## src/rtl/hand_card_stack.sv

```systemverilog
// hand_card_stack: LIFO card stack, newest card in slot 0. Every slot is exposed in
// parallel. Also tracks occupancy, a running total of card values, full/empty
// flags and a sticky error flag for rejected pushes or pops.
module hand_card_stack #(
  parameter int unsigned DATA_W = 8,
  parameter int unsigned DEPTH  = 11,
  parameter int unsigned CNT_W  = 4,
  parameter int unsigned SUM_W  = 12
) (
  input  logic                    clk_i,
  input  logic                    rst_i,
  input  logic                    push_i,
  input  logic                    pop_i,
  input  logic                    clear_i,
  input  logic [DATA_W-1:0]       data_i,
  output logic [DEPTH*DATA_W-1:0] slots_o,
  output logic [CNT_W-1:0]        count_o,
  output logic [SUM_W-1:0]        sum_o,
  output logic                    full_o,
  output logic                    empty_o,
  output logic                    err_o
);

  logic [DATA_W-1:0] slot_q [DEPTH];
  logic [DATA_W-1:0] slot_d [DEPTH];
  logic [CNT_W-1:0]  cnt_q, cnt_d;
  logic [SUM_W-1:0]  sum_q, sum_d;
  logic              err_q, err_d;
  logic              full, empty;
  logic [SUM_W-1:0]  data_ext, top_ext;

  assign full     = (cnt_q == CNT_W'(DEPTH));
  assign empty    = (cnt_q == '0);
  assign data_ext = SUM_W'(data_i);
  assign top_ext  = SUM_W'(slot_q[0]);

  // Next-state decode: clear beats push/pop; push+pop on a non-empty hand replaces
  // the newest card, on an empty hand it degrades to a plain push.
  always_comb begin
    for (int unsigned k = 0; k < DEPTH; k++) slot_d[k] = slot_q[k];
    cnt_d = cnt_q;
    sum_d = sum_q;
    err_d = err_q;
    if (clear_i) begin
      for (int unsigned k = 0; k < DEPTH; k++) slot_d[k] = '0;
      cnt_d = '0;
      sum_d = '0;
      err_d = 1'b0;
    end else if (push_i && (!pop_i || empty)) begin
      if (full) begin
        // Card is dropped rather than shifted out of the last slot.
        err_d = 1'b1;
      end else begin
        for (int unsigned k = 1; k < DEPTH; k++) slot_d[k] = slot_q[k-1];
        slot_d[0] = data_i;
        cnt_d     = cnt_q + CNT_W'(1);
        sum_d     = sum_q + data_ext;
      end
    end else if (push_i && pop_i) begin
      slot_d[0] = data_i;
      sum_d     = sum_q - top_ext + data_ext;
    end else if (pop_i) begin
      if (empty) begin
        err_d = 1'b1;
      end else begin
        for (int unsigned k = 0; k < DEPTH - 1; k++) slot_d[k] = slot_q[k+1];
        slot_d[DEPTH-1] = '0;
        cnt_d           = cnt_q - CNT_W'(1);
        sum_d           = sum_q - top_ext;
      end
    end
  end

  // State registers with synchronous active-low reset.
  always_ff @(posedge clk_i) begin
    if (!rst_i) begin
      for (int unsigned k = 0; k < DEPTH; k++) slot_q[k] <= '0;
      cnt_q <= '0;
      sum_q <= '0;
      err_q <= 1'b0;
    end else begin
      for (int unsigned k = 0; k < DEPTH; k++) slot_q[k] <= slot_d[k];
      cnt_q <= cnt_d;
      sum_q <= sum_d;
      err_q <= err_d;
    end
  end

  for (genvar g = 0; g < DEPTH; g++) begin : g_slots
    assign slots_o[g*DATA_W +: DATA_W] = slot_q[g];
  end

  assign count_o = cnt_q;
  assign sum_o   = sum_q;
  assign full_o  = full;
  assign empty_o = empty;
  assign err_o   = err_q;

endmodule

```

## config.mk

```make
export PLATFORM = asap7
export DESIGN_NAME = hand_card_stack
export DESIGN_NICKNAME = d
export VERILOG_FILES = /design/src/rtl/hand_card_stack.sv
export SDC_FILE = /design/constraint.sdc
export NUM_CORES = 1
export LEC_CHECK = 0
export ABC_AREA = 1
export BUFFER_PORTS_ARGS = -buffer_cell BUFx2_ASAP7_75t_R
export CAP_MARGIN = 5
export CORE_ASPECT_RATIO = 0.9
export CORE_UTILIZATION = 59
export CORNER = TC
export CTS_BUF_LIST = BUFx4_ASAP7_75t_R BUFx8_ASAP7_75t_R
export DETAILED_ROUTE_END_ITERATION = 8
export PLACE_DENSITY_LB_ADDON = 0.15
export SLEW_MARGIN = 20
export SYNTH_ARGS = -nofsm -noshare
export SYNTH_HDL_FRONTEND = slang
export SYNTH_SLANG_ARGS = --single-unit
```

## constraint.sdc

```tcl
# times in ps, capacitances in fF
create_clock -name clk_i -period 540 [get_ports clk_i]
set_input_delay 108 -clock clk_i [delete_from_list [all_inputs] [get_ports clk_i]]
set_output_delay 108 -clock clk_i [all_outputs]
set_load 2 [all_outputs]
```

==> results of run 1 <==
state kept, by name, summed over array words and instances (netlist names):
name	flops
count_o	4
err_o	1
sum_o	12
slot_q	88
worst min-delay path: cells and delay by family, from the launching register on:
| kind | cells | cell delay, ps |
|---|---|---|
| flops | 1 | 52 |
| compound gates | 1 | 23 |
| buf+inv | 1 | 10 |
report_power, final:
group          leakage (nW)  switching, W  total [W]  internal [W]
logic                  82.8      0.000192   0.000323      0.000131
registers              23.3     0.0000158   0.000269      0.000253
clock network          1.94     0.0000777   0.000124     0.0000461
total                   108      0.000285   0.000716      0.000430
metal layers:
metal | vias to the layer above | GRT usage (%) | share of wire (%)
M1 | 3125 | - | -
M2 | 4244 | 24.9 | 38
M3 | 410 | 21.7 | 48
M4 | 87 | 3.40 | 10
M5 | 0 | 3.15 | 3.5
M6 | 0 | 0 | 0
M7 | - | 0 | 0
logic make-up after synthesis:
group / Yosys count
compound gates: 369
simple gates: 204
xor+xnor: 25
flops: 105
fa+ha+maj: 11
buf+inv: 217
final timing paths:
kind	start	to	slack, ps	cells after the start
worst min register to register	err_o	err_o	67	2
worst min-delay path	err_o	err_o	67	2
worst max-delay path	sum_o[0]	sum_o[8]	48	13
worst max register to register	sum_o[0]	sum_o[8]	48	13
layout by cell type, fill, tap and decap left out, drive strengths merged:
cell and instances:
OA21 175, INV 157, BUF 141, NOR2 124
AO21 108, DFFHQN 105, NAND2 43, AOI21 39
OAI21 28, AND2 16, XOR2 14, XNOR2 11
FA 10, AO22 9, NAND3 9, AND3 5
NOR3 4, AOI221 3, AND4 2, OAI22 2
AOI22 2, AOI211 2, OA211 1, OR3 1
MAJ 1
stage by stage:
| stage | cells | area, um2 | hold slack [ps] | worst slack, ps | utilization, % |
|---|---|---|---|---|---|
| after global routing | 1104 | 115 | 69.3 | 18.8 | 65.8 |
| after global placement | 1089 | 114 | 67.9 | 34.5 | 64.8 |
| after CTS | 1104 | 115 | 67.6 | 46.9 | 65.8 |
| after floorplan | 931 | 106 | 68.1 | 62.2 | - |
| final | 1104 | 115 | 67.4 | 47.8 | 65.8 |
| after detailed placement | 1089 | 114 | 68.2 | 32.7 | 64.8 |
final cells by class:
cell class / instances / share of cell area, %
clock inverters: 4 / 0.291
multi-input cells: 609 / 55.1
clock buffers: 11 / 1.10
flip-flops and latches: 105 / 26.6
inverters: 153 / 5.99
repair buffers: 130 / 8.58
well taps: 92 / 2.33
==> flow_summary.toml, run 1 <==
[synth]
netlist.top_cell.by_area = "DFFHQNx1"
avgSynthCellArea_um2 = 0.114
synth_most_common_cell = "OA21x2"
synth_compound_area_share_pct = 35.8
synthTopCellsByCount = "175 x OA21x2, 142 x INVx1, 123 x NOR2x1, 108 x AO21x1, 105 x DFFHQNx1"
syn_area_um2 = 106
synth_ff_type = "DFFHQNx1"
synthCells = 931
synth_seq_area_share_pct = 28.9
synth_area_leaders = "DFFHQNx1 29%, OA21x2 17%, NOR2x1 10%"
synth_top_area_share_pct = 28.9
synthAdderAreaFrac_pct = 2.05
syn_nets = 954
synth_comb_area_leader = "compound AO/OA/AOI/OAI gates"
synth.distinct_cells = 35
synthSimpleGateAreaFrac_pct = 18.2
synthArstFlopShare_pct = 0
synth_xor_area_share_pct = 3.80
yosysWarnings = 1
synth_seq_cells = 105

[setup_path]
path_common_cell = "FAx1"
cp.arrival_ps = 548
crit_path_max_fanout = 4
required_ps = 595
cp_cell_sequence = "INVx2, NOR2x1, FAx1, FAx1, FAx1, FAx1, OAI21x1, AOI21x1, OAI21x1, NAND3x1, XOR2x1, NAND2x1, AOI21x1"
cpMaxStageDelayCell = "FAx1"
crit_family = "adder cells"
cp-end-kind = "register"
critPathBufInv = 1
critical_path_class = "register to register"
cpPeakStageDelay_ps = 101
cp-start-kind = "register"

[global_route]
grt_pass1_wl_um = 3400
grt_pass1_vias = 7200
grt_max_degree = 156
grt.overflow.total = 0
grt_usage_pct = 10.9

[final_layout]
num_antenna_cells = 0
multi_input_area_um2 = 63.4
areaGrowthSynthToFinish_pct = 8.58
seqCellArea_um2 = 30.6
fin_nets = 1031
fill_cells = 1054
drive_gt1_share_pct = 37.5

[detailed_routing]
vias_per_cell = 7.13
drt_iter0_drc = 196
detail_route.wirelength_um = 2140
routedWlPerCell_um = 1.93
drtAntennaViolNets = 0
dr.pass1.iters = 4
drcViolationCount = 0
wl_m2_um = 812
num_vias = 7866
wl_m3_um = 1030
dr_wl_m4_um = 219

[floorplanning]
coreArea_um2 = 175
row_count = 46
die-area_um2 = 237
num_io_pins = 120
initial_core_util_pct = 60.6
die_width_um = 16.1
die_y_um = 14.7

[timing]
finalSetupTns_ps = 0
finalSetupViolCount = 0
tightestPinTransition_ps = 256
final_hold_viol_count = 0
rsz0062_at_grt = "no"
post-route-period-util_pct = 91.1
max_freq_mhz = 2030
drv_slew = 0
fin_crit_ps = 492
skew_ps = 4.58
max-slew-margin-rel_pct = 20.0

[clocking]
clockBufferDepth = 2
clock-sinks = 105
cts_setup_buffers = 0
post_cts_resized = 0
cts_made_buffers = 9
ctsHoldBuffers = 0
cts_tree = "built"
clk_pin_slew_ps = 31
cts_root_buf = "BUFx4"
insertion_delay_ps = 67
cts_htree_levels = 3

[worst_hold_path]
hold_path.class = "register to register"

[power_and_ir_drop]
powerDensity_nw_per_um2 = 6220
irDropWorstVdd_mv = 2.58
p_leak_nw = 108
power.total_w = 0.000716

[run]
maxCapViolCount = 0

[placed_design]
io_buffer_count = 119
gp_congestion = 0.583
hpwlAfterDp_um = 1550

[run_status]
status = "completed"
Note: power is estimated with default switching activity, not from simulation.
==> run 2: changes to the inputs <==
--- a/config.mk
+++ b/config.mk
@@ -13,6 +13,7 @@
 export CORNER = TC
 export CTS_BUF_LIST = BUFx4_ASAP7_75t_R BUFx8_ASAP7_75t_R
 export DETAILED_ROUTE_END_ITERATION = 8
+export GPL_TIMING_DRIVEN = 0
 export PLACE_DENSITY_LB_ADDON = 0.15
 export SLEW_MARGIN = 20
 export SYNTH_ARGS = -nofsm -noshare
==> run 2 against run 1 <==
Against the previous run: die area did not move; largest cell class unchanged; cell count rose by 4.8%; highest routed layer unchanged; routed wire length rose by 10%; via count rose by 4.0%; critical path type unchanged; critical endpoint unchanged; sequential cell count did not move.
==> flow_summary.toml, run 2 (same netlist as run 1, synthesis figures left out) <==
[setup_path]
rr_endpoint = "sum_o[8]"
critical_path_class = "register to register"
cp_cell_sequence = "INVx1, FAx1, FAx1, FAx1, FAx1, OAI21x1, AOI21x1, OAI21x1, NAND3x1, XOR2x1, NAND2x1, AOI21x1"
cp-end-kind = "register"
cpPeakStageDelay_ps = 101
cp-start-kind = "register"
reg2reg_slack_ps = 33
cp.arrival_ps = 562
crit_path_max_fanout = 6
path_common_cell = "FAx1"
r2r_start = "slot_q[0][1]"
required_ps = 595
crit_family = "adder cells"
startpoint = "slot_q[0][1]"
ff2ff_path_depth = 12
critPathBufInv = 1
cpMaxStageDelayCell = "FAx1"

[final_layout]
regMostFlops = "slot_q"
mostFrequentLayoutCells = "175 x OA21x2, 168 x BUFx2, 142 x INVx1"
fill_cells = 1022
multi_input_area_um2 = 63.4
largest_register_ffs = 88
areaGrowthSynthToFinish_pct = 12.2
seqCellArea_um2 = 30.6
stdcell_area_um2 = 119
fin_cells = 1157
fin_nets = 1084
mostFrequentLayoutCell = "OA21x2"
num_antenna_cells = 0
drive_gt1_share_pct = 40.5

[power_and_ir_drop]
powerDensity_nw_per_um2 = 6160
switching_share_pct = 39.7
clock_power_share_pct = 16.8
seq_power_share_pct = 36.2
p_leak_nw = 112
p_int_w = 0.000442
power.total_w = 0.000733
p_comb_share_pct = 47.0
irDropWorstVdd_mv = 1.69
p_switching_w = 0.000291

[timing]
skew_ps = 5.04
rsz0062_at_grt = "no"
final_hold_viol_count = 0
finalSetupTns_ps = 0
max-slew-margin-rel_pct = 68.3
fin_ws_ps = 33.4
finalSetupViolCount = 0
tightestPinTransition_ps = 101
max_freq_mhz = 1970
fin_crit_ps = 507
drv_slew = 0
post-route-period-util_pct = 93.8

[placed_design]
dp_cells = 1141
gp_congestion = 0.585
dpl_worst_slack_ps = 18.0
dpl_cell_area_um2 = 117
io_buffer_count = 118
hpwlAfterDp_um = 1850

[clocking]
cts_setup_buffers = 0
cts_htree_levels = 3
post_cts_resized = 0
cts_root_buf = "BUFx4"
cts_tree = "built"
ctsHoldBuffers = 0
clockBufferDepth = 2
insertion_delay_ps = 68
clock-sinks = 105
clk_pin_slew_ps = 31
cts_made_buffers = 9

[floorplanning]
initial_core_util_pct = 60.6
coreArea_um2 = 175
die_y_um = 14.7
num_io_pins = 120
die-area_um2 = 237
row_count = 46
die_width_um = 16.1

[run_status]
status = "completed"

[global_route]
grt_use_m3_pct = 25.5
grt_usage_pct = 12.1
grt.busiest_layer = "M2"
grt_pass1_vias = 7521
grt_max_degree = 16
grt.overflow.total = 0
grt_pass1_wl_um = 3690
m2_usage_pct = 27.0
grt_use_m4_pct = 2.68

[detailed_routing]
drtAntennaViolNets = 0
drcViolationCount = 0
dr.pass1.iters = 4
routedWlPerCell_um = 2.03
detail_route.wirelength_um = 2350
num_vias = 8178
drt_iter0_drc = 107
vias_per_cell = 7.07

[worst_hold_path]
min_from = "err_o"
hold_path.class = "register to register"
hold_path_depth = 2
whs_endpoint = "err_o"

[run]
maxCapViolCount = 0
[run 2: cell types whose count changed in the layout (fill, tap and decap cells not counted), sizes merged]
cell	delta
BUF	+54
INV	-1
[run 2: worst register-to-register path, delay by kind of cell (launching register included)]
family | cells | stage delay, ps
adders and majority gates | 4 | 248
DFF | 1 | 68
buffers and inverters | 1 | 41
and+or+nand+nor | 2 | 37
AOI/OAI and AO/OA | 4 | 71
xor gates and xnor gates | 1 | 28
[run 2: worst max path at each step]
stage / to / slack, ps / cells past startpoint
2_1_floorplan: sum_o[8] / 62 / 14
3_3_place_gp: sum_o[11] / 20 / 17
3_5_place_dp: sum_o[11] / 18 / 17
4_1_cts: sum_o[8] / 21 / 14
5_1_grt: sum_o[8] / 6 / 12
6_report: sum_o[8] / 33 / 12
[run 2: per-layer routing]
metal | vias to the layer above | routed length (um)
M6 | 0 | 0
M4 | 85 | 226
M3 | 468 | 1180
M2 | 4395 | 871
M5 | 0 | 73
M1 | 3230 | -
M7 | - | 0
[run 2: area by class of cell]
| type | instances | area share [%] |
|---|---|---|
| Multi-Input combinational cell | 609 | 53.3 |
| Timing Repair Buffer | 119 | 7.31 |
| Clock inverter | 3 | 0.159 |
| Buffer | 64 | 4.27 |
| Inverter | 153 | 5.80 |
| Tap cell | 92 | 2.26 |
| Sequential cell | 105 | 25.7 |
| Clock buffer | 12 | 1.15 |
[run 2: metrics by stage]
stage          hold WS (ps)  utilization (%)
2_1_floorplan          68.1                -
3_3_place_gp           67.5             67.0
5_1_grt                70.2             67.9
6_report               66.5             67.9
3_5_place_dp           67.6             67.0
4_1_cts                67.1             67.9
[run 2: power groups by stage]
stage / registers, W / clock network [W] / logic, W
detailed placement: 0.000276 / 0 / 0.000343
finish: 0.000265 / 0.000123 / 0.000344
global placement: 0.000275 / 0 / 0.000342
floorplan: 0.000274 / 0 / 0.000292
CTS: 0.000266 / 0.000122 / 0.000344
global route: 0.000266 / 0.000129 / 0.000361
==> run 3: changes to the inputs <==
--- a/config.mk
+++ b/config.mk
@@ -11,10 +11,9 @@
 export CORE_ASPECT_RATIO = 0.9
 export CORE_UTILIZATION = 59
 export CORNER = TC
-export CTS_BUF_LIST = BUFx4_ASAP7_75t_R BUFx8_ASAP7_75t_R
 export DETAILED_ROUTE_END_ITERATION = 8
 export GPL_TIMING_DRIVEN = 0
-export PLACE_DENSITY_LB_ADDON = 0.15
+export PLACE_DENSITY = 0.9
 export SLEW_MARGIN = 20
 export SYNTH_ARGS = -nofsm -noshare
 export SYNTH_HDL_FRONTEND = slang
==> run 3 against run 2 <==
Against the previous run: via count rose by 2.7%; sequential power barely moved; critical path depth rose by 2; global-route usage rose by 0.059 points; fmax fell by 0.55%; power rose by 2.5%; setup slack got worse by 2.8 ps; clock skew rose by 0.16 ps; cell count rose by 0.17%; sequential share of layout area fell by 0.094 points; register-to-register slack got worse by 3 ps; sequential cell count did not move; largest power group unchanged.
==> flow_summary.toml, run 3 (same netlist as run 1, synthesis figures left out) <==
[timing]
post-route-period-util_pct = 94.3
skew_ps = 5.20
drv_slew = 0
finalSetupViolCount = 0
tightestPinTransition_ps = 104
rsz0062_at_grt = "no"
max-slew-margin-rel_pct = 67.6
final_hold_viol_count = 0
fin_crit_ps = 509
finalSetupTns_ps = 0
max_freq_mhz = 1960

[placed_design]
io_buffer_count = 118
hpwlAfterDp_um = 1890
dpl_cell_area_um2 = 117
gp_congestion = 0.606
dp_cells = 1141

[setup_path]
required_ps = 595
startpoint = "sum_o[0]"
cp-start-kind = "register"
cpPeakStageDelay_ps = 94
crit_family = "adder cells"
cp.arrival_ps = 565
crit_path_max_fanout = 5
cpMaxStageDelayCell = "FAx1"
cp_cell_sequence = "BUFx2, INVx2, NOR2x1, FAx1, FAx1, FAx1, FAx1, OAI21x1, AOI21x1, OAI21x1, NAND3x1, XOR2x1, NAND2x1, AOI21x1"
r2r_start = "sum_o[0]"
critPathBufInv = 2
cp-end-kind = "register"
path_common_cell = "FAx1"
critical_path_class = "register to register"

[final_layout]
areaGrowthSynthToFinish_pct = 12.6
fill_cells = 930
fin_nets = 1085
multi_input_area_um2 = 63.4
drive_gt1_share_pct = 40.6
num_antenna_cells = 0
regMostFlops = "slot_q"
final_util_pct = 68.2
largest_register_ffs = 88
mostFrequentLayoutCell = "OA21x2"
fin_cells = 1159
mostFrequentLayoutCells = "175 x OA21x2, 169 x BUFx2, 142 x INVx1"
seqCellArea_um2 = 30.6
stdcell_area_um2 = 119

[clocking]
ctsHoldBuffers = 0
cts_made_buffers = 9
cts_root_buf = "BUFx4"
cts_tree = "built"
insertion_delay_ps = 68
clk_pin_slew_ps = 31
post_cts_resized = 0
clock-sinks = 105
clockBufferDepth = 2
cts_htree_levels = 3

[detailed_routing]
detail_route.wirelength_um = 2390
vias_per_cell = 7.25
dr.pass1.iters = 3
drt_iter0_drc = 143
num_vias = 8400
drtAntennaViolNets = 0
drcViolationCount = 0
routedWlPerCell_um = 2.06

[global_route]
grt_max_degree = 17
grt_pass1_wl_um = 3740
grt.overflow.total = 0
grt_usage_pct = 12.2
grt_pass1_vias = 7757

[run_status]
status = "completed"

[power_and_ir_drop]
power.total_w = 0.000751
irDropWorstVdd_mv = 2.10
p_leak_nw = 113
powerDensity_nw_per_um2 = 6290

[floorplanning]
die_width_um = 16.1
coreArea_um2 = 175
row_count = 46
initial_core_util_pct = 60.6
num_io_pins = 120
die_y_um = 14.7
die-area_um2 = 237

[run]
maxCapViolCount = 0

[worst_hold_path]
min_from = "err_o"
hold_path.class = "register to register"
## run 3: path summary, 6_finish.rpt
path	end	slack, ps	depth (start not counted)
hold / removal	err_o	66	2
hold reg to reg	err_o	66	2
setup / recovery	sum_o[8]	31	14
setup reg to reg	sum_o[8]	31	14
## run 3: area by class of cell
type | instances | area share, %
Timing Repair Buffer | 120 | 7.35
Clock inverter | 2 | 0.159
Sequential cell | 105 | 25.6
Buffer | 64 | 4.25
Inverter | 153 | 5.78
Tap cell | 92 | 2.25
Multi-Input combinational cell | 609 | 53.1
Clock buffer | 14 | 1.44
## run 3: what timing repair did
| item | CTS | global route |
|---|---|---|
| endpoints found under the setup margin | 0 | 3 |
| endpoints found under the hold margin | 0 | 0 |
| setup buffers | 0 | 2 |
## run 3: metal layers
layer	GRT usage (%)	wire, um	up-vias
M6	0	0	0
M7	0	0	-
M4	3.29	278	80
M2	26.5	846	4533
M5	2.40	55	0
M3	26.3	1210	554
M1	-	-	3233
## run 3: per-stage QoR
| step | worst slack (ps) | hold WS [ps] |
|---|---|---|
| floorplan | 62.2 | 68.1 |
| global placement | 22.2 | 67.2 |
| detailed placement | 16.3 | 67.9 |
| CTS | 15.7 | 67.0 |
| global route | 1.36 | 70.0 |
| finish | 30.6 | 66.3 |
## run 3: tightest hold or removal path: stages (launching register included)
cell and delay [ps]:
DFFHQNx1 52, INVx1 10, OA21x2 23
## run 3: where the power goes
| part | total, W | switching (W) | internal [W] | leakage, nW |
|---|---|---|---|---|
| logic | 0.000346 | 0.000205 | 0.000141 | 87.4 |
| registers | 0.000266 | 0.0000122 | 0.000253 | 23.3 |
| clock network | 0.000140 | 0.0000788 | 0.0000607 | 2.43 |
